The PDK used here is IHP SG13G2 with a modified .lib file: the timing, capacitance and power values were changed, while the .lef, .gds and wire RC files are unchanged. All results below are for the modified .lib, and differ from what the original PDK gives.

===== src/rtl/rbus_pkg.sv =====
// Shared rbus channel widths and the arbiter state type.
package rbus_pkg;
    localparam int RBUS_DW = 72;
    localparam int RBUS_RW = 2;

    typedef enum logic [0:0] {
        OFFER = 1'b0,
        BUSY  = 1'b1
    } arb_state_t;
endpackage


===== src/rtl/rbus_rr_ptr.sv =====
// Round-robin pointer with an offer timer: the pointer moves on after OFFER_CYC idle
// cycles, jumps immediately on adv, and freezes while hold is set.
module rbus_rr_ptr #(
    parameter int N         = 4,
    parameter int OFFER_CYC = 4,
    parameter int PW        = $clog2(N)
) (
    input  logic          clk,
    input  logic          rst,
    input  logic          adv,
    input  logic          hold,
    output logic [PW-1:0] ptr
);
    logic [7:0]    ocnt;
    logic [PW-1:0] ptr_nxt;

    // explicit wrap so N need not be a power of two
    assign ptr_nxt = (ptr == PW'(N - 1)) ? '0 : ptr + PW'(1);

    always_ff @(posedge clk) begin
        if (rst) begin
            ptr  <= '0;
            ocnt <= '0;
        end else if (adv) begin
            ptr  <= ptr_nxt;
            ocnt <= '0;
        end else if (!hold) begin
            if (ocnt == 8'(OFFER_CYC - 1)) begin
                ptr  <= ptr_nxt;
                ocnt <= '0;
            end else begin
                ocnt <= ocnt + 8'd1;
            end
        end
    end
endmodule


===== src/rtl/rbus_arb_rr_nto1.sv =====
// Packet-atomic round-robin N-to-1 rbus arbiter: steers downstream ready to one input,
// holds the grant for a whole packet, registers forwarded words, flags protocol errors.
//
//   state | meaning
//   OFFER | input ptr sees downstream ready; waiting for its sof
//   BUSY  | forwarding ptr's packet until its first stb=0 cycle
module rbus_arb_rr_nto1
    import rbus_pkg::*;
#(
    parameter int N         = 4,
    parameter int OFFER_CYC = 4,
    parameter int MAX_LEN   = 64
) (
    input  logic               clk,
    input  logic               rst,
    input  logic               i_stb  [0:N-1],
    input  logic               i_sof  [0:N-1],
    input  logic [RBUS_DW-1:0] i_data [0:N-1],
    output logic [RBUS_RW-1:0] i_rdy  [0:N-1],
    output logic [RBUS_RW-1:0] i_rdyE [0:N-1],
    output logic               o_stb,
    output logic               o_sof,
    output logic [RBUS_DW-1:0] o_data,
    input  logic [RBUS_RW-1:0] o_rdy,
    input  logic [RBUS_RW-1:0] o_rdyE,
    output logic               ff_err
);
    localparam int PW = $clog2(N);
    localparam int LW = $clog2(MAX_LEN + 1);
    localparam logic [LW-1:0] LEN_MAX = LW'(MAX_LEN);

    arb_state_t         state;
    logic [PW-1:0]      ptr;
    logic [LW-1:0]      lcnt;
    logic               cur_stb;
    logic               cur_sof;
    logic [RBUS_DW-1:0] cur_data;
    logic               stray;
    logic               fwd;
    logic               fwd_sof;
    logic               err_now;
    logic               adv;
    logic               hold;

    assign cur_stb  = i_stb[ptr];
    assign cur_sof  = i_sof[ptr];
    assign cur_data = i_data[ptr];

    rbus_rr_ptr #(
        .N         (N),
        .OFFER_CYC (OFFER_CYC),
        .PW        (PW)
    ) u_rr_ptr (
        .clk  (clk),
        .rst  (rst),
        .adv  (adv),
        .hold (hold),
        .ptr  (ptr)
    );

    always_comb begin
        stray = 1'b0;
        for (int i = 0; i < N; i++) begin
            if (i_stb[i] && (ptr != PW'(i))) stray = 1'b1;
        end
    end

    always_comb begin
        fwd     = 1'b0;
        fwd_sof = 1'b0;
        err_now = stray;
        adv     = 1'b0;
        hold    = 1'b0;
        if (state == OFFER) begin
            if (cur_stb && cur_sof) begin
                fwd     = 1'b1;
                fwd_sof = 1'b1;
                hold    = 1'b1;
            end else if (cur_stb) begin
                err_now = 1'b1;
            end
        end else begin
            hold = 1'b1;
            if (cur_stb) begin
                if (cur_sof) err_now = 1'b1;
                // over-length words are dropped but the packet still closes normally
                if (lcnt < LEN_MAX) fwd = 1'b1;
                else                err_now = 1'b1;
            end else begin
                adv = 1'b1;
            end
        end
    end

    always_ff @(posedge clk) begin
        if (rst) begin
            state  <= OFFER;
            lcnt   <= '0;
            o_stb  <= 1'b0;
            o_sof  <= 1'b0;
            o_data <= '0;
            ff_err <= 1'b0;
        end else begin
            o_stb <= fwd;
            o_sof <= fwd_sof;
            if (fwd)     o_data <= cur_data;
            if (err_now) ff_err <= 1'b1;
            if (state == OFFER) begin
                if (fwd) begin
                    state <= BUSY;
                    lcnt  <= LW'(1);
                end
            end else if (adv) begin
                state <= OFFER;
            end else if (fwd) begin
                lcnt <= lcnt + LW'(1);
            end
        end
    end

    always_comb begin
        for (int i = 0; i < N; i++) begin
            if ((state == OFFER) && (ptr == PW'(i))) begin
                i_rdy[i]  = o_rdy;
                i_rdyE[i] = o_rdyE;
            end else begin
                i_rdy[i]  = '0;
                i_rdyE[i] = '0;
            end
        end
    end
endmodule


===== config.mk =====
export PLATFORM = ihp-sg13g2
export DESIGN_NAME = rbus_arb_rr_nto1
export DESIGN_NICKNAME = d
export VERILOG_FILES = /design/src/rtl/rbus_pkg.sv /design/src/rtl/rbus_rr_ptr.sv /design/src/rtl/rbus_arb_rr_nto1.sv
export SDC_FILE = /design/constraint.sdc
export NUM_CORES = 1
export LEC_CHECK = 0
export BUFFER_PORTS_ARGS = -buffer_cell sg13g2_buf_2
export CAP_MARGIN = 10
export CORE_MARGIN = 25
export CORE_UTILIZATION = 38
export DETAILED_ROUTE_END_ITERATION = 10
export GPL_TIMING_DRIVEN = 1
export HOLD_SLACK_MARGIN = 0.03
export LIB_FILES = /design/modified/sg13g2_stdcell_typ_1p20V_25C.lib
export PLACE_DENSITY = 0.7
export SLEW_MARGIN = 20
export SYNTH_ARGS = -nofsm -noshare
export SYNTH_HDL_FRONTEND = slang
export SYNTH_HIERARCHICAL = 1
export SYNTH_SLANG_ARGS = --single-unit
export TNS_END_PERCENT = 20

===== constraint.sdc =====
create_clock -name clk -period 1.4 [get_ports clk]
set_input_delay 0.14 -clock clk [delete_from_list [all_inputs] [get_ports clk]]
set_output_delay 0.14 -clock clk [all_outputs]
set_load 0.03 [all_outputs]

===== ihp-sg13g2_excerpts/config.mk =====
# Excerpt of ihp-sg13g2/config.mk
# The design's config.mk overrides what is set with ?=.
export DONT_USE_CELLS += \
sg13g2_lgcp_1 \
sg13g2_sighold \
sg13g2_slgcp_1 \
sg13g2_dfrbp_2
export IO_PLACER_V ?= Metal2
export IO_PLACER_H ?= Metal3
export MIN_ROUTING_LAYER    ?= Metal2
export MAX_ROUTING_LAYER    ?= Metal5

===== ihp-sg13g2_excerpts/tech.lef =====
# Excerpt of ihp-sg13g2/lef/sg13g2_tech.lef
LAYER Metal2
  TYPE ROUTING ;
  DIRECTION VERTICAL ;
  PITCH 0.48 ;
  WIDTH 0.20 ;
END Metal2
LAYER Metal3
  TYPE ROUTING ;
  DIRECTION HORIZONTAL ;
  PITCH 0.42 ;
  WIDTH 0.20 ;
END Metal3
LAYER Metal4
  TYPE ROUTING ;
  DIRECTION VERTICAL ;
  PITCH 0.48 ;
  WIDTH 0.20 ;
END Metal4
LAYER Metal5
  TYPE ROUTING ;
  DIRECTION HORIZONTAL ;
  PITCH 0.42 ;
  WIDTH 0.20 ;
END Metal5
# Excerpt of ihp-sg13g2/lef/sg13g2_stdcell.lef
SITE CoreSite
  CLASS CORE ;
  SIZE 0.48 BY 3.78 ;
END CoreSite

===== ihp-sg13g2_excerpts/setRC.tcl =====
# Excerpt of ihp-sg13g2/setRC.tcl
# kohm/um and pF/um, for estimates until the routed wires are extracted.
set_layer_rc -layer Metal2 -resistance 2.53519E-03 -capacitance 1.69121E-04
set_layer_rc -layer Metal3 -resistance 1.54329E-03 -capacitance 1.82832E-04
set_layer_rc -layer Metal4 -resistance 6.31424E-04 -capacitance 1.66454E-04
set_layer_rc -layer Metal5 -resistance 6.84051E-04 -capacitance 8.57431E-05
set_wire_rc -signal -resistance 2.07259E-03 -capacitance 1.73072E-04
set_wire_rc -clock -resistance 2.48603E-03 -capacitance 1.44812E-04

===== ihp-sg13g2_excerpts/modified/cells.lib =====
/* modified .lib: these are not the original PDK's values */
/* An excerpt, not the whole library; the values are the modified ones that the flow read. It holds,
   for a selection of cell families, the type with the most total area after synthesis of run 1. It
   also covers part of the worst setup path after layout of run 1. Some of that path's arcs have
   their delay table, with only the index points near the path's slews and loads. Of an arc's
   conditions, only those that set its delay on the path are kept. The other tables are samples, cut
   to their first index points. Other cells, attributes and tables are omitted. */
/* /design/modified/sg13g2_stdcell_typ_1p20V_25C.lib (modified) */
library (sg13g2_stdcell_typ_1p20V_25C) {
  delay_model : table_lookup;
  capacitive_load_unit (1,pf);
  leakage_power_unit : "1pW";
  time_unit : "1ns";
  voltage_unit : "1V";
  input_threshold_pct_fall : 50;
  input_threshold_pct_rise : 50;
  nom_voltage : 1.2;
  output_threshold_pct_fall : 50;
  output_threshold_pct_rise : 50;
  slew_lower_threshold_pct_fall : 20;
  slew_lower_threshold_pct_rise : 20;
  slew_upper_threshold_pct_fall : 80;
  slew_upper_threshold_pct_rise : 80;
  power_lut_template (POWER_7x7ds1) {
    variable_1 : input_transition_time;
    variable_2 : total_output_net_capacitance;
  }
  lu_table_template (TIMING_DELAY_7x7ds1) {
    variable_1 : input_net_transition;
    variable_2 : total_output_net_capacitance;
  }
  power_lut_template (passive_POWER_7x1ds1) {
    variable_1 : input_transition_time;
  }
  cell (sg13g2_a21o_1) {
    area : 12.7008;
    pin (X) {
      direction : "output";
      function : "((A1*A2)+B1)";
      max_capacitance : 0.3;
      timing () {
        related_pin : "A1";
        timing_sense : positive_unate;
        timing_type : combinational;
        when : "!B1";
        cell_fall (TIMING_DELAY_7x7ds1) {
          index_1 ("0.0186, 0.0966, 0.174");
          index_2 ("0.001, 0.0234");
          values ( \
            "0.0524578, 0.0887319", \
            "0.069491, 0.106151", \
            "0.0809417, 0.118606" \
          );
        }
      }
    }
    pin (A1) {
      direction : "input";
      capacitance : 0.00233712;
      rise_capacitance : 0.00233058;
      fall_capacitance : 0.00234366;
    }
    pin (A2) {
      direction : "input";
      capacitance : 0.00241431;
      rise_capacitance : 0.0024522;
      fall_capacitance : 0.00237642;
    }
    pin (B1) {
      direction : "input";
      capacitance : 0.0022632;
      rise_capacitance : 0.00231853;
      fall_capacitance : 0.00220789;
    }
  }
  cell (sg13g2_a21oi_1) {
    area : 9.072;
    cell_leakage_power : 116.767;
    pin (Y) {
      direction : "output";
      function : "!((A1*A2)+B1)";
      max_capacitance : 0.3;
    }
    pin (A1) {
      direction : "input";
      capacitance : 0.00259197;
      rise_capacitance : 0.00256789;
      fall_capacitance : 0.00261605;
    }
    pin (A2) {
      direction : "input";
      capacitance : 0.00262256;
      rise_capacitance : 0.00266241;
      fall_capacitance : 0.00258272;
    }
    pin (B1) {
      direction : "input";
      capacitance : 0.00247533;
      rise_capacitance : 0.00253597;
      fall_capacitance : 0.0024147;
    }
  }
  cell (sg13g2_and2_1) {
    area : 9.072;
    cell_leakage_power : 101.831;
    pin (X) {
      direction : "output";
      function : "(A*B)";
      max_capacitance : 0.3;
    }
    pin (A) {
      direction : "input";
      capacitance : 0.0021866;
      rise_capacitance : 0.00218816;
      fall_capacitance : 0.00218504;
    }
    pin (B) {
      direction : "input";
      capacitance : 0.00218106;
      rise_capacitance : 0.00222697;
      fall_capacitance : 0.00213516;
    }
  }
  cell (sg13g2_and3_1) {
    area : 12.7008;
    pin (X) {
      direction : "output";
      function : "(A*B*C)";
      max_capacitance : 0.3;
      timing () {
        related_pin : "C";
        timing_sense : positive_unate;
        timing_type : combinational;
        cell_fall (TIMING_DELAY_7x7ds1) {
          index_1 ("0.0186, 0.0966");
          index_2 ("0.001, 0.0234");
          values ( \
            "0.0539173, 0.0996902", \
            "0.0839264, 0.13026" \
          );
        }
      }
    }
    pin (A) {
      direction : "input";
      capacitance : 0.00218072;
      rise_capacitance : 0.0021746;
      fall_capacitance : 0.00218683;
    }
    pin (B) {
      direction : "input";
      capacitance : 0.00216239;
      rise_capacitance : 0.00219862;
      fall_capacitance : 0.00212617;
    }
    pin (C) {
      direction : "input";
      capacitance : 0.00216933;
      rise_capacitance : 0.00221588;
      fall_capacitance : 0.00212278;
    }
  }
  cell (sg13g2_buf_8) {
    area : 23.5872;
    cell_leakage_power : 533.371;
    pin (X) {
      direction : "output";
      function : "A";
      max_capacitance : 2.4;
      timing () {
        related_pin : "A";
        timing_sense : positive_unate;
        timing_type : combinational;
        cell_rise (TIMING_DELAY_7x7ds1) {
          index_1 ("0.0186, 0.0966");
          index_2 ("0.001, 0.1872, 0.312");
          values ( \
            "0.0402267, 0.0926719, 0.124256", \
            "0.0674485, 0.12074, 0.152217" \
          );
        }
      }
    }
    pin (A) {
      direction : "input";
      capacitance : 0.00950802;
      rise_capacitance : 0.00966682;
      fall_capacitance : 0.00934922;
    }
  }
  cell (sg13g2_dfrbpq_1) {
    area : 48.9888;
    cell_leakage_power : 306.31;
    pin (Q) {
      direction : "output";
      function : "IQ";
      max_capacitance : 0.3;
      timing () {
        related_pin : "CLK";
        timing_sense : non_unate;
        timing_type : rising_edge;
        cell_rise (TIMING_DELAY_7x7ds1) {
          index_1 ("0.0186, 0.0966, 0.174");
          index_2 ("0.039, 0.0648");
          values ( \
            "0.148328, 0.188576", \
            "0.169755, 0.209802", \
            "0.184056, 0.224096" \
          );
        }
      }
    }
    pin (CLK) {
      direction : "input";
      capacitance : 0.00252041;
      rise_capacitance : 0.00270211;
      fall_capacitance : 0.00230842;
      internal_power () {
        rise_power (passive_POWER_7x1ds1) {
          index_1 ("0.0186, 0.0966, 0.174");
          values ( \
            "0.00718042, 0.00692933, 0.00694648" \
          );
        }
      }
    }
    pin (D) {
      direction : "input";
      capacitance : 0.00129185;
      rise_capacitance : 0.00128267;
      fall_capacitance : 0.00130105;
    }
    pin (RESET_B) {
      direction : "input";
      capacitance : 0.00462886;
      rise_capacitance : 0.0046379;
      fall_capacitance : 0.00462133;
    }
    ff (IQ,IQN) {
      clear : "RESET_B'";
      clocked_on : "CLK";
      next_state : "D";
    }
  }
  cell (sg13g2_inv_1) {
    area : 5.4432;
    cell_leakage_power : 65.5233;
    pin (Y) {
      direction : "output";
      function : "!(A)";
      max_capacitance : 0.3;
      timing () {
        related_pin : "A";
        timing_sense : negative_unate;
        timing_type : combinational;
        cell_rise (TIMING_DELAY_7x7ds1) {
          index_1 ("0.0186, 0.0966, 0.174");
          index_2 ("0.001, 0.0234");
          values ( \
            "0.0146009, 0.0602768", \
            "0.0282817, 0.0904391", \
            "0.0351161, 0.114331" \
          );
        }
      }
    }
    pin (A) {
      direction : "input";
      capacitance : 0.00367034;
      rise_capacitance : 0.00373658;
      fall_capacitance : 0.00360411;
    }
  }
  cell (sg13g2_mux4_1) {
    area : 38.1024;
    cell_leakage_power : 516.122;
    pin (X) {
      direction : "output";
      function : "(A0*(!S0*!S1))+(A1*(S0*!S1))+(A2*(!S0*S1))+(A3*(S0*S1))";
      max_capacitance : 0.3;
      timing () {
        related_pin : "S0";
        timing_sense : negative_unate;
        timing_type : combinational;
        when : "(A2 * !A3 * S1)";
        cell_fall (TIMING_DELAY_7x7ds1) {
          index_1 ("0.0186, 0.0966, 0.174");
          index_2 ("0.001, 0.0234, 0.039");
          values ( \
            "0.16561, 0.234412, 0.268604", \
            "0.199264, 0.267946, 0.30223", \
            "0.220732, 0.28934, 0.323252" \
          );
        }
      }
      internal_power () {
        related_pin : "S1";
        rise_power (POWER_7x7ds1) {
          index_1 ("0.0186, 0.0966, 0.174");
          index_2 ("0.001, 0.0234");
          values ( \
            "0.00468498, 0.00487347", \
            "0.00486982, 0.00509813", \
            "0.00504115, 0.00521383" \
          );
        }
      }
    }
    pin (A0) {
      direction : "input";
      capacitance : 0.00258763;
      rise_capacitance : 0.00262807;
      fall_capacitance : 0.0025472;
    }
    pin (A1) {
      direction : "input";
      capacitance : 0.00256656;
      rise_capacitance : 0.00260451;
      fall_capacitance : 0.00252861;
    }
    pin (A2) {
      direction : "input";
      capacitance : 0.00258638;
      rise_capacitance : 0.0026252;
      fall_capacitance : 0.00254755;
    }
    pin (A3) {
      direction : "input";
      capacitance : 0.00264381;
      rise_capacitance : 0.00268155;
      fall_capacitance : 0.00260606;
    }
    pin (S0) {
      direction : "input";
      capacitance : 0.00767137;
      rise_capacitance : 0.00914251;
      fall_capacitance : 0.00620022;
    }
    pin (S1) {
      direction : "input";
      capacitance : 0.00466679;
      rise_capacitance : 0.00471817;
      fall_capacitance : 0.0046154;
    }
  }
  cell (sg13g2_nand3_1) {
    area : 9.072;
    cell_leakage_power : 88.0566;
    pin (Y) {
      direction : "output";
      function : "!(A*B*C)";
      max_capacitance : 0.3;
    }
    pin (A) {
      direction : "input";
      capacitance : 0.0025342;
      rise_capacitance : 0.00256585;
      fall_capacitance : 0.00250254;
    }
    pin (B) {
      direction : "input";
      capacitance : 0.00264835;
      rise_capacitance : 0.00274112;
      fall_capacitance : 0.00255558;
    }
    pin (C) {
      direction : "input";
      capacitance : 0.00262167;
      rise_capacitance : 0.00272822;
      fall_capacitance : 0.00251512;
    }
  }
  cell (sg13g2_nand3b_1) {
    area : 12.7008;
    pin (Y) {
      direction : "output";
      function : "!(!A_N*B*C)";
      max_capacitance : 0.3;
      timing () {
        related_pin : "A_N";
        timing_sense : positive_unate;
        timing_type : combinational;
        cell_fall (TIMING_DELAY_7x7ds1) {
          index_1 ("0.0186, 0.0966, 0.174");
          index_2 ("0.001, 0.0234, 0.039, 0.0648");
          values ( \
            "0.0510192, 0.143418, 0.205943, 0.309206", \
            "0.072165, 0.164577, 0.227281, 0.330719", \
            "0.0851784, 0.17764, 0.24047, 0.343903" \
          );
        }
      }
    }
    pin (A_N) {
      direction : "input";
      capacitance : 0.00195585;
      rise_capacitance : 0.00198222;
      fall_capacitance : 0.00192948;
    }
    pin (B) {
      direction : "input";
      capacitance : 0.00261632;
      rise_capacitance : 0.00270934;
      fall_capacitance : 0.00252329;
    }
    pin (C) {
      direction : "input";
      capacitance : 0.00263106;
      rise_capacitance : 0.00273781;
      fall_capacitance : 0.00252431;
    }
  }
  cell (sg13g2_nor2_1) {
    area : 7.2576;
    cell_leakage_power : 81.265;
    pin (Y) {
      direction : "output";
      function : "!(A+B)";
      max_capacitance : 0.3;
    }
    pin (A) {
      direction : "input";
      capacitance : 0.00349678;
      rise_capacitance : 0.00346401;
      fall_capacitance : 0.00352956;
    }
    pin (B) {
      direction : "input";
      capacitance : 0.00335692;
      rise_capacitance : 0.00344169;
      fall_capacitance : 0.00327214;
    }
  }
  cell (sg13g2_nor3_2) {
    area : 16.3296;
    pin (Y) {
      direction : "output";
      function : "!(A+B+C)";
      max_capacitance : 0.6;
      timing () {
        related_pin : "C";
        timing_sense : negative_unate;
        timing_type : combinational;
        cell_rise (TIMING_DELAY_7x7ds1) {
          index_1 ("0.0186, 0.0966");
          index_2 ("0.001, 0.0468");
          values ( \
            "0.0319456, 0.174933", \
            "0.0479739, 0.195159" \
          );
        }
      }
    }
    pin (A) {
      direction : "input";
      capacitance : 0.00662364;
      rise_capacitance : 0.006548;
      fall_capacitance : 0.00669929;
    }
    pin (B) {
      direction : "input";
      capacitance : 0.00661457;
      rise_capacitance : 0.00661267;
      fall_capacitance : 0.00661646;
    }
    pin (C) {
      direction : "input";
      capacitance : 0.00640763;
      rise_capacitance : 0.00660462;
      fall_capacitance : 0.00621062;
    }
  }
  cell (sg13g2_o21ai_1) {
    area : 9.072;
    cell_leakage_power : 77.2504;
    pin (Y) {
      direction : "output";
      function : "!((A1+A2)*B1)";
      max_capacitance : 0.3;
      timing () {
        related_pin : "A1";
        timing_sense : negative_unate;
        timing_type : combinational;
        cell_rise (TIMING_DELAY_7x7ds1) {
          index_1 ("0.0186, 0.0966");
          index_2 ("0.001, 0.0234, 0.039");
          values ( \
            "0.051468, 0.172193, 0.254858", \
            "0.0734182, 0.197145, 0.280027" \
          );
        }
      }
      internal_power () {
        related_pin : "B1";
        rise_power (POWER_7x7ds1) {
          index_1 ("0.0186, 0.0966");
          index_2 ("0.001, 0.0234, 0.039");
          values ( \
            "0.00144996, 0.00188966, 0.00188313", \
            "0.00131865, 0.00168758, 0.00172094" \
          );
        }
      }
    }
    pin (A1) {
      direction : "input";
      capacitance : 0.00296696;
      rise_capacitance : 0.00304848;
      fall_capacitance : 0.00288545;
    }
    pin (A2) {
      direction : "input";
      capacitance : 0.00293973;
      rise_capacitance : 0.00310424;
      fall_capacitance : 0.00277522;
    }
    pin (B1) {
      direction : "input";
      capacitance : 0.00282447;
      rise_capacitance : 0.00290367;
      fall_capacitance : 0.00274528;
    }
  }
  cell (sg13g2_or4_1) {
    area : 14.5152;
    cell_leakage_power : 107.975;
    pin (X) {
      direction : "output";
      function : "(A+B+C+D)";
      max_capacitance : 0.3;
      timing () {
        related_pin : "D";
        timing_sense : positive_unate;
        timing_type : combinational;
        cell_fall (TIMING_DELAY_7x7ds1) {
          index_1 ("0.0966, 0.174, 0.3294, 0.6408");
          index_2 ("0.001, 0.0234, 0.039");
          values ( \
            "0.116603, 0.177556, 0.206618", \
            "0.133384, 0.194616, 0.223891", \
            "0.160137, 0.22247, 0.251945", \
            "0.199136, 0.26444, 0.294132" \
          );
        }
      }
    }
    pin (A) {
      direction : "input";
      capacitance : 0.00271724;
      rise_capacitance : 0.00273107;
      fall_capacitance : 0.00270341;
    }
    pin (B) {
      direction : "input";
      capacitance : 0.00262201;
      rise_capacitance : 0.00265886;
      fall_capacitance : 0.00258516;
    }
    pin (C) {
      direction : "input";
      capacitance : 0.00258761;
      rise_capacitance : 0.00264114;
      fall_capacitance : 0.00253409;
    }
    pin (D) {
      direction : "input";
      capacitance : 0.0025014;
      rise_capacitance : 0.0026109;
      fall_capacitance : 0.00239191;
    }
  }
  cell (sg13g2_tiehi) {
    area : 7.2576;
    cell_leakage_power : 74.9053;
    pin (L_HI) {
      direction : "output";
      function : "1";
    }
  }
  cell (sg13g2_xnor2_1) {
    area : 14.5152;
    cell_leakage_power : 163.604;
    pin (Y) {
      direction : "output";
      function : "!(A^B)";
      max_capacitance : 0.3;
      timing () {
        related_pin : "A";
        timing_sense : non_unate;
        timing_type : combinational;
        cell_rise (TIMING_DELAY_7x7ds1) {
          index_1 ("0.0186, 0.0966, 0.174");
          index_2 ("0.001, 0.0234");
          values ( \
            "0.0511323, 0.17523", \
            "0.0770215, 0.205468", \
            "0.0931044, 0.231585" \
          );
        }
      }
    }
    pin (A) {
      direction : "input";
      capacitance : 0.00624019;
      rise_capacitance : 0.00627703;
      fall_capacitance : 0.00620335;
    }
    pin (B) {
      direction : "input";
      capacitance : 0.00564802;
      rise_capacitance : 0.00567167;
      fall_capacitance : 0.00562438;
    }
  }
}

# results with the modified .lib
# Word level (Yosys, flattened, before mapping)
# Index checks and enable logic that the tools add are counted.
op_classes:
  n_addsub: 3
  order_cmp: 2
  n_eq_ne: 9
  muxes: 46
  bitwise: 2
  n_reduce_logical: 18
ops:
  columns: ["op", "n"]
  rows:
  - ["72-bit binary-select mux with 2-bit select", 1]
  - ["72-bit 2-to-1 mux", 2]
  - ["7-bit 2-to-1 mux", 4]
  - ["1-bit 2-to-1 mux", 24]
  - ["2-bit 2-to-1 mux", 12]
  - ["1-bit logical AND", 9]
  - ["8-bit by 1-bit adder with 8-bit output (second input constant)", 1]
  - ["8-bit by 2-bit equality test with 1-bit output (second input constant)", 1]
  - ["8-bit 2-to-1 mux", 1]
  - ["2-bit inequality test (second input constant)", 4]
  - ["2-bit nonzero test", 4]
  - ["7-bit by 1-bit adder with 7-bit output (second input constant)", 1]
  - ["7-bit less-than comparator (second input constant)", 1]
  - ["1-bit binary-select mux with 2-bit select", 2]
  - ["2-bit equality test (second input constant)", 2]
  - ["2-bit OR reduction", 2]
  - ["3-bit greater-or-equal comparator (second input constant)", 1]
  - ["2-bit NOT with 3-bit output", 1]
  - ["3-bit AND reduction", 1]
  - ["2-bit by 1-bit adder with 2-bit output (second input constant)", 1]
  - ["2-bit by 1-bit equality test with 1-bit output (second input constant)", 1]
  - ["2-bit logical NOT", 1]
  - ["2-bit by 1-bit inequality test with 1-bit output (second input constant)", 1]
  - ["2-bit AND reduction", 1]
  - ["1-bit NOT", 1]
word_totals:
  regBits: 93
  in_bits: 302
  output_inout_bits: 91
  elab_cells: 88

# Depth between registers and ports, before layout
# Gate-level depths: netlist of run 1.
depth:
  word_depth: 10
  mapped_depth: 10
  depth_no_buf: 6

# Modules after synthesis
# The synthesis of run 1 kept the hierarchy.
by_module_without_submodules:
  columns: ["module", "instances", "cells_per_inst", "area_each_um2", "seq_area_each_um2"]
  rows:
  - ["rbus_arb_rr_nto1", 1, 526, 10472.7, 4066.1]
  - ["rbus_rr_ptr", 1, 59, 968.9, 489.9]

# Worst setup path after synthesis of run 1
# No wires, ideal clock.
synth_path:
  path_type: "reg-to-reg"
  startpoint: "reg u_rr_ptr.ptr[0]"
  endpoint: "reg u_rr_ptr.ocnt[7]"
  setup_ps: 66
  t_arrival_ps: 941
  required_time_ps: 1334
  path_slack_ps: 393
  stages_incl_launch_ff: 11
  n_path_buf: 4
  synth_period_minus_slack_ps: 1007
  cell_sequence: "dfrbpq_1 > buf_8 > mux4_1 > buf_4 > buf_1 > a21o_1 > nand3b_1 > buf_4 > nor4_1 > xnor2_1 > nor2_1"
synth_via:
  elab_chain_len: 7
  elab_cells_between_ends: 13
  classes_between: "10 x mux; 1 x bitwise; 2 x reduce/logical"
synth_lines:
  columns: ["element", "line", "text"]
  rows:
  - ["from (decl)", "rbus_rr_ptr.sv:12", "output logic [PW-1:0] ptr"]
  - ["from (signal assigned)", "rbus_rr_ptr.sv:25", "ptr <= ptr_nxt;"]
  - ["from (signal assigned)", "rbus_rr_ptr.sv:29", "ptr <= ptr_nxt;"]
  - ["2-bit NOT with 3-bit output (implied by the code) *", "rbus_arb_rr_nto1.sv:45, rbus_arb_rr_nto1.sv:46", null]
  - ["1-bit binary-select mux with 2-bit select, on equally long branches", "rbus_arb_rr_nto1.sv:45, rbus_arb_rr_nto1.sv:46", null]
  - ["1-bit 2-to-1 mux, on equally long branches (2 in a row)", "rbus_arb_rr_nto1.sv:45, rbus_arb_rr_nto1.sv:46", null]
  - ["1-bit logical AND *", "rbus_arb_rr_nto1.sv:75", "if (cur_stb && cur_sof) begin"]
  - ["1-bit 2-to-1 mux *", "rbus_arb_rr_nto1.sv:75", null]
  - ["1-bit 2-to-1 mux *", "rbus_arb_rr_nto1.sv:74", "if (state == OFFER) begin"]
  - ["via hold", "rbus_arb_rr_nto1.sv:43", "logic hold;"]
  - ["to (signal assigned)", "rbus_rr_ptr.sv:32", "ocnt <= ocnt + 8'd1;"]
  - ["to (decl)", "rbus_rr_ptr.sv:14", "logic [7:0] ocnt;"]
# Mark *: on every way through the listed nets, which the timed path passes. The rest lies on a longest branch. The select of a mux whose other input is x is not followed.
# A chain may end at the register's enable or synchronous reset.

# Worst setup path in the final report of run 1
layout_path:
  startpoint: "reg u_rr_ptr.ptr[0]"
  endpoint: "reg u_rr_ptr.ptr[0]"
layout_via:
  elab_chain_len: 9
  elab_cells_between_ends: 21
  classes_between: "1 x add/sub; 2 x eq/ne; 14 x mux; 1 x bitwise; 3 x reduce/logical"
layout_lines:
  columns: ["element", "line"]
  rows:
  - ["2-bit NOT with 3-bit output (implied by the code) *", "rbus_arb_rr_nto1.sv:45, rbus_arb_rr_nto1.sv:46"]
  - ["1-bit binary-select mux with 2-bit select, on equally long branches", "rbus_arb_rr_nto1.sv:45, rbus_arb_rr_nto1.sv:46"]
  - ["1-bit 2-to-1 mux, on equally long branches (2 in a row)", "rbus_arb_rr_nto1.sv:45, rbus_arb_rr_nto1.sv:46"]
  - ["1-bit logical AND *", "rbus_arb_rr_nto1.sv:75"]
  - ["1-bit 2-to-1 mux *", "rbus_arb_rr_nto1.sv:75"]
  - ["1-bit 2-to-1 mux *", "rbus_arb_rr_nto1.sv:74"]
  - ["via hold", "rbus_arb_rr_nto1.sv:43"]
  - ["2-bit inequality test (no source line) *", null]
  - ["2-bit AND reduction (no source line) *", null]
# Marked as above.

# Use of the excerpt's cells after synthesis of run 1
synth_cell_usage:
  columns: ["lib_cell", "n", "area_um2"]
  rows:
  - ["dfrbpq_1", 93, 4556.0]
  - ["mux4_1", 75, 2857.7]
  - ["o21ai_1", 85, 771.1]
  - ["a21oi_1", 80, 725.8]
  - ["nand3_1", 76, 689.5]
  - ["buf_8", 14, 330.2]
  - ["and2_1", 18, 163.3]
  - ["nor2_1", 16, 116.1]
  - ["inv_1", 17, 92.5]
  - ["xnor2_1", 4, 58.1]
  - ["nand3b_1", 4, 50.8]
  - ["or4_1", 3, 43.5]
  - ["a21o_1", 2, 25.4]
  - ["and3_1", 2, 25.4]
  - ["nor3_2", 1, 16.3]
  - ["tiehi", 2, 14.5]
  - ["other types (16)", 93, 905.4]
  - ["total", 585, 11441.6]

# Worst setup path after layout of run 1, arc by arc
# With extracted wires. A load is pins plus wire; the timer also models wire resistance, so a delay can differ from the table's value at that load.
layout_launch:
  path_type: "reg-to-reg"
  launch_clk_at_ns: 0.2116
layout_path_arcs:
  columns: ["lib_cell", "pins", "edges", "input_wire_delay_ns", "input_transition_ns", "load_pF", "cell_delay_ns"]
  rows:
  - ["dfrbpq_1", "CLK to Q", "rise to rise", 0.0000, 0.0191, 0.0536, 0.1705]
  - ["mux4_1", "S0 to X", "rise to fall", 0.0009, 0.1241, 0.0324, 0.2950]
  - ["a21o_1", "A1 to X", "fall to fall", 0.0003, 0.1057, 0.0112, 0.0876]
  - ["nand3b_1", "A_N to Y", "fall to fall", 0.0001, 0.0291, 0.0346, 0.1908]
  - ["or4_1", "D to X", "fall to fall", 0.0005, 0.2018, 0.0086, 0.1589]
  - ["and3_1", "C to X", "fall to fall", 0.0001, 0.0420, 0.0074, 0.0761]
  - ["nor3_2", "C to Y", "fall to rise", 0.0001, 0.0269, 0.0073, 0.0533]
layout_path_end:
  t_arrival_ns: 1.2460
  required_time_ns: 1.5416
  path_slack_ns: 0.2957

# results with the modified .lib
==> run metrics, run 1 <==
Hold Buf Count CTS 0; Initial DRT Pass Iterations 6; Area contributors post-synth dfrbpq_1 (40%), mux4_1 (25%), o21ai_1 (6.7%), a21oi_1 (6.3%), nand3_1 (6.0%); fin crit share 0.789; RR Startpoint u_rr_ptr/ptr[0]; GRT Resource Usage Total 0.0951; antenna cells 0; RSZ-0062 raised after global routing false; failing checks max-fanout violations; Crit path required time 1.54 ns; share of power burned in the clock network 0.207; die area 50000 um^2; Cells after Synth 585; largest net degree at the start of global routing 17; Post-Layout Cell Count 1118; Final Max Tran Viols 0; total wire length 37.0 mm; CTS tree built; Netlist cell types 32; share of cells above drive strength 1 0.373; Clock transition at path regs 0.02 ns; Cell Int Power 4.93 mW; Post-DRT Antenna Nets 0; reg2reg path depth 6; status finished with violations; nets 1419; CTS buffer count 17; Clock Sinks 93; vias 6291; Synth area leader dfrbpq_1; CORE AREA 29400 um^2; Peak Freq 906 MHz; Hold Path Class input port to flop; r2r endpoint u_rr_ptr/ptr[0]; post_cts resized 0; Routed wire per std cell 33.1 um; Die Ht 224 um; Seq pwr share 0.363; Port Buffers 392; max-fanout violation count 1; H-tree Lvls 4; CTS root buf buf_8; Inst Count DP 1098; syn_area_per_cell 19.6 um^2; Die X 224 um; startpoint types flop; final hold viol count 0; CTS Buffer Depth 2; crit-path max FO 8; final setup margin 0.296 ns; most common cell in the synthesized netlist dfrbpq_1; Ys Warns 4; minimum clock period 1.10 ns; combinational power share 0.430; # DRC 0; Worst Setup Path Type flop to flop; worst slack at placement 0.274 ns; Fill cells 1640; Worst Clk Skew 0.00457 ns; clock latency on the worst-skew pair 0.21 ns; IO Pins 393; GRT overflow 0; Switching Share 0.401; setup TNS 0 ns; row count 45; r2r setup slk 0.30 ns; sw power 3.30 mW; dominant synthesized flop cell dfrbpq_1; Setup crit start u_rr_ptr/ptr[0]; synth cell count leaders dfrbpq_1 (93), o21ai_1 (85), a21oi_1 (80), nand3_1 (76), mux4_1 (75); Synth top area share 0.398; DP Wirelength 32.1 mm; worst vdd ir 10300 uV; power per cell area 505 nW/um^2; post-CTS setup buffers 0; Worst Path Arrival 1.25 ns; # setup viols final 0; Crit. End Element flop; Worst-Margin Slew 0.248 ns; RD Place Congestion 0.611; post-synthesis sequential area ratio 0.398; area grow syn2layout 42.6%; Initial Util 0.389; vias per cell 5.63; first-pass GRT wire length 53.1 mm; Pleak 1080 nW; final hold slack 0.102 ns; Util after Layout 0.555; cell area after synthesis 11400 um^2; Tap Count 0; Critical Path End u_rr_ptr/ptr[0]; Max Cap Violations 0; Max transition margin 0.901; initial DRC count 313; vias in the first global route 6645; antenna violations before repair 0; #FFs+latches synth 93
==> power groups by stage <==
stage	combinational [mW]	clock, mW	sequential (mW)
after floorplan	2.19	0	3.37
after global placement	3.50	0	2.98
after detailed placement	3.54	0	3.00
after CTS	3.56	1.76	2.99
after global routing	3.87	1.85	3.03
final	3.54	1.71	2.99
==> final cells by class <==
cell class / instances / area, um^2 / area share
sequential: 93 / 4560 / 0.279
clock buffer: 20 / 771 / 0.0473
timing repair buffer: 487 / 4260 / 0.261
inverter: 17 / 92.5 / 0.00567
tie: 93 / 675 / 0.0414
multi-input combinational: 408 / 5960 / 0.365
==> logic make-up after synthesis <==
| family | synth area share |
|---|---|
| other | 0.00127 |
| flip-flops | 0.398 |
| XOR/XNOR | 0.00761 |
| buffers and inverters | 0.0796 |
| multiplexers | 0.250 |
| AO/OA/AOI/OAI | 0.137 |
| AND/OR/NAND/NOR | 0.127 |
==> state kept, by name (all words and copies together) (netlist names) <==
signal / cells
ff_err: 1
lcnt: 7
o_data: 72
o_sof: 1
o_stb: 1
state: 1
u_rr_ptr/ocnt: 8
u_rr_ptr/ptr: 2
==> how the worst min path moves through the flow <==
stage                     startpoint    endpoint  slack (ns)  cells past startpoint
final                       i_stb[2]      ff_err        0.10                      3
after global routing        i_stb[2]      ff_err        0.08                      3
after CTS                   i_stb[2]      ff_err        0.09                      3
after detailed placement  o_data[40]  o_data[40]        0.17                      2
after global placement    o_data[71]  o_data[71]        0.16                      2
after floorplan              lcnt[3]     lcnt[3]        0.16                      2
==> critical path, cell delays in order (launching register included) <==
cell and delay, ns:
dfrbpq_1 0.17, mux4_1 0.29, a21o_1 0.09, nand3b_1 0.19, or4_1 0.16, and3_1 0.08, nor3_2 0.05
==> placed cells by master, fill, tap and decap left out, drive strengths merged, types with 16 or more instances in the layout <==
cell	instances
nor2	16
inv	17
and2	18
nand3	76
a21oi	81
o21ai	85
tiehi	93
dfrbpq	93
buf	507
mux4	75
==> per-stage QoR <==
stage	cell area, um^2	power [mW]
3_3_place_gp	15500	6.49
5_1_grt	16300	8.75
3_5_place_dp	15500	6.54
6_report	16300	8.24
2_1_floorplan	12100	5.55
4_1_cts	16300	8.31
==> layer usage <==
metal,part of all wire,up-vias,global-route usage,routed length [um]
Metal1,-,3347,-,-
Metal2,0.55,2865,0.237,20300
Metal3,0.44,79,0.151,16200
Metal4,0.015,0,0.00172,552
Metal5,0,-,0,0
Power figures use the tool's default switching activity.
==> run 2, diff against run 1 <==
--- a/config.mk
+++ b/config.mk
@@ -5,6 +5,7 @@
 export SDC_FILE = /design/constraint.sdc
 export NUM_CORES = 1
 export LEC_CHECK = 0
+export ABC_AREA = 1
 export BUFFER_PORTS_ARGS = -buffer_cell sg13g2_buf_2
 export CAP_MARGIN = 10
 export CORE_MARGIN = 25
@@ -13,7 +14,7 @@
 export GPL_TIMING_DRIVEN = 1
 export HOLD_SLACK_MARGIN = 0.03
 export LIB_FILES = /design/modified/sg13g2_stdcell_typ_1p20V_25C.lib
-export PLACE_DENSITY = 0.7
+export PLACE_DENSITY = 0.73
 export SLEW_MARGIN = 20
 export SYNTH_ARGS = -nofsm -noshare
 export SYNTH_HDL_FRONTEND = slang
==> constraint.sdc (replaced) <==
create_clock -name clk -period 1 [get_ports clk]
set_input_delay 0.1 -clock clk [delete_from_list [all_inputs] [get_ports clk]]
set_output_delay 0.1 -clock clk [all_outputs]
set_load 0.03 [all_outputs]
# results with the modified .lib
==> run 2 against run 1 <==
The flow still finishes with violations (max-fanout violations); routed wire length increased by 8.5%; cell area rose by 1.9%; critical path depth rose by 3; global-route usage is 0.78 points higher; count of clock-buffer cells in the layout unchanged; register-to-register slack got worse by 0.21 ns; maximum frequency rose by 21%; power down 1.2%; utilization up 1.2 points; sequential share of layout area down 0.51 points; critical path type unchanged; critical endpoint is now o_data[27]; largest cell class unchanged; largest power group is now sequential cells; highest routed layer is now Metal5.
==> run metrics, run 2 <==
Crit. End Element flop; status finished with violations; Max transition margin 0.935 (+0.0340); RSZ-0062 raised after global routing false; Worst Path Arrival 1.06 ns (-0.19 ns); CORE AREA 29300 um^2 (-0.28%); overall power 8.14 mW (-1.2%); Worst Setup Path Type flop to flop; H-tree Lvls 4 (unchanged); # DRC 0 (unchanged); Die Ht 223 um (-0.25%); Port Buffers 392 (unchanged); Clock Sinks 93 (unchanged); antenna violations before repair 0 (unchanged); Synth top area share 0.401 (+0.00256); GRT overflow 0 (unchanged); CTS buffer count 17 (unchanged); WL Metal3 18.6 mm (+15%); FF/Latch Area 4560 um^2 (about the same); worst vdd ir 18800 uV (+82%); Largest stage delay, worst path 0.15 ns (-0.14 ns); max-fanout violation count 1 (unchanged); antenna cells 0 (unchanged); #FFs+latches synth 93 (unchanged); Cells after Synth 901 (+54%); fin area 16600 um^2 (+1.9%); Peak Freq 1090 MHz (+21%); Metal2 Resource Use GR 0.250 (+0.0124); Pleak 1020 nW (-5.9%); vias per cell 5.26 (-6.5%); initial DRC count 437 (+40%); IO Pins 393 (unchanged); DP Area 15800 um^2 (+1.7%); commonest non-fill, non-tap cell in the layout buf_2; Metal3 Use GR 0.168 (+0.0174); Inst Count DP 1428 (+30%); largest net degree at the start of global routing 17 (unchanged); Slowest-stage cell, CP buf_1; total wire length 40.2 mm (+8.5%); GRT Resource Usage Total 0.103 (+0.00778); crit-path max FO 8 (unchanged); synth cell count leaders nand2_1 (378), dfrbpq_1 (93), nand3_1 (92), a21oi_1 (85), nand4_1 (67); Max Cap Violations 0 (unchanged); Final Max Tran Viols 0 (unchanged); area of the multi-input gates 5880 um^2 (-1.3%); highest-count cells in the layout ignoring fill and taps buf_2 (409), nand2_1 (378), buf_1 (95), tiehi (93), nand3_1 (92); die area 49700 um^2 (-0.49%); first-pass GRT wire length 56.7 mm (+6.8%); dominant synthesized flop cell dfrbpq_1; Top reg by flops o_data; power per cell area 489 nW/um^2 (-3.1%); Ys Warns 4 (unchanged); Worst-Margin Slew 0.163 ns (-0.0852 ns); Post-DRT Antenna Nets 0 (unchanged); Crit path required time 1.15 ns (-0.39 ns); # setup viols final 0 (unchanged); Area contributors post-synth dfrbpq_1 (40%), nand2_1 (24%), nand3_1 (7.3%), a21oi_1 (6.8%), nand4_1 (6.4%); Initial DRT Pass Iterations 4 (-2); DP Wirelength 34.8 mm (+8.4%); Fill cells 1754 (+7.0%); RD Place Congestion 0.617 (+0.85%); post-synthesis sequential area ratio 0.401 (+0.00256); CTS root buf buf_8; syn_area_per_cell 12.6 um^2 (-35%); Metal4 usage 0.00268 (+0.000962); row count 45 (unchanged); Post-Layout Cell Count 1451 (+30%); most common cell in the synthesized netlist nand2_1; Netlist cell types 25 (-22%); vias in the first global route 7722 (+16%); Tap Count 0 (unchanged); fin crit share 0.913 (+0.124); area grow syn2layout 46.3%; Die X 223 um (-0.25%); CTS tree built; most used cell along the critical path buf_1; busiest grt layer Metal2; final hold viol count 0 (unchanged); Metal4 Wirelength 1.20 mm (+120%); Clock transition at path regs 0.02 ns (about the same); Hold Path Class input port to flop; clock latency on the worst-skew pair 0.22 ns (about the same); share of cells above drive strength 1 0.317 (-0.0560); failing checks max-fanout violations; setup TNS 0 ns (unchanged); Largest regs o_data (72), u_rr_ptr/ocnt (8), lcnt (7); max FFs per register 72 (unchanged); Initial Util 0.388 (-0.00139); nets 1752 (+23%); Metal2 WL 20.3 mm (+0.20%); Worst Clk Skew 0.00638 ns (+0.00180 ns); Synth area leader dfrbpq_1; startpoint types flop; cell area after synthesis 11400 um^2 (-0.63%); worst path cell trace nor2_2, buf_1, buf_1, buf_1, buf_1, nand2_1, nand4_1, nand3_1, a21oi_1; Routed wire per std cell 27.7 um (-16%); CTS Buffer Depth 2 (unchanged); minimum clock period 0.913 ns (-0.191 ns); vias 7637 (+21%)
==> run 2: cell types whose count changed after synthesis, sizes merged, moves of 6 or more <==
cell	before	now
nand2	7	384
o21ai	85	3
mux4	75	0
nand4	3	67
and2	18	0
nand3	76	92
nor2	16	31
inv	17	28
a22oi	0	10
nor3	13	23
buf	65	72
nand2b	7	1
==> run 2: cells by family after synthesis <==
group                  Yosys count  synth area share
flip-flops                      93             0.401
AND/OR/NAND/NOR                606             0.434
AO/OA/AOI/OAI                   99            0.0810
XOR/XNOR                         1           0.00128
buffers and inverters          100            0.0814
other                            2           0.00128
==> run 2: layout make-up <==
class	instances	area share
multi-input combinational	706	0.354
tie	93	0.0406
inverter	28	0.0100
clock buffer	20	0.0464
sequential	93	0.274
timing repair buffer	511	0.275
==> run 2: worst paths after layout <==
| check | startpoint | to | slack (ns) | depth (start not counted) |
|---|---|---|---|---|
| worst min-delay path | i_data[148] | o_data[4] | 0.08 | 5 |
| worst max-delay path | u_rr_ptr/ptr[0] | o_data[27] | 0.09 | 9 |
| worst max register to register | u_rr_ptr/ptr[0] | o_data[27] | 0.09 | 9 |
| worst min register to register | o_data[67] | o_data[67] | 0.16 | 2 |
==> run 2: per-layer routing <==
metal | part of all wire | up-vias
Metal5 | 0.00082 | -
Metal4 | 0.030 | 4
Metal3 | 0.46 | 153
Metal2 | 0.51 | 3398
Metal1 | - | 4082
==> run 2: through the flow <==
step | setup WS, ns | hold WS [ns] | utilization
floorplan | 0.101 | 0.129 | -
global placement | 0.0583 | 0.155 | 0.539
detailed placement | 0.0500 | 0.157 | 0.539
CTS | 0.0332 | 0.0534 | 0.566
global route | 0.00168 | 0.0608 | 0.567
finish | 0.0867 | 0.0765 | 0.567
==> run 2: timing repair <==
action	4_1_cts	5_1_grt
resized for setup	1	7
endpoints found under the setup margin	4	42
hold buffers	1	0
endpoints found under the hold margin	5	0
setup buffers	0	2
==> run 2: report_power, final <==
part	switching (mW)	total, mW	internal [mW]
registers	0.115	3.70	3.58
clock network	1.14	2.37	1.23
logic	1.49	2.07	0.575
total	2.75	8.14	5.39
==> run 2: worst max-delay path: cells and delay by family, from the launching register on <==
| kind | cells | cell delay, ns |
|---|---|---|
| buffers and inverters | 4 | 0.46 |
| DFF | 1 | 0.12 |
| AOI/OAI and AO/OA | 1 | 0.05 |
| and+or+nand+nor | 4 | 0.20 |
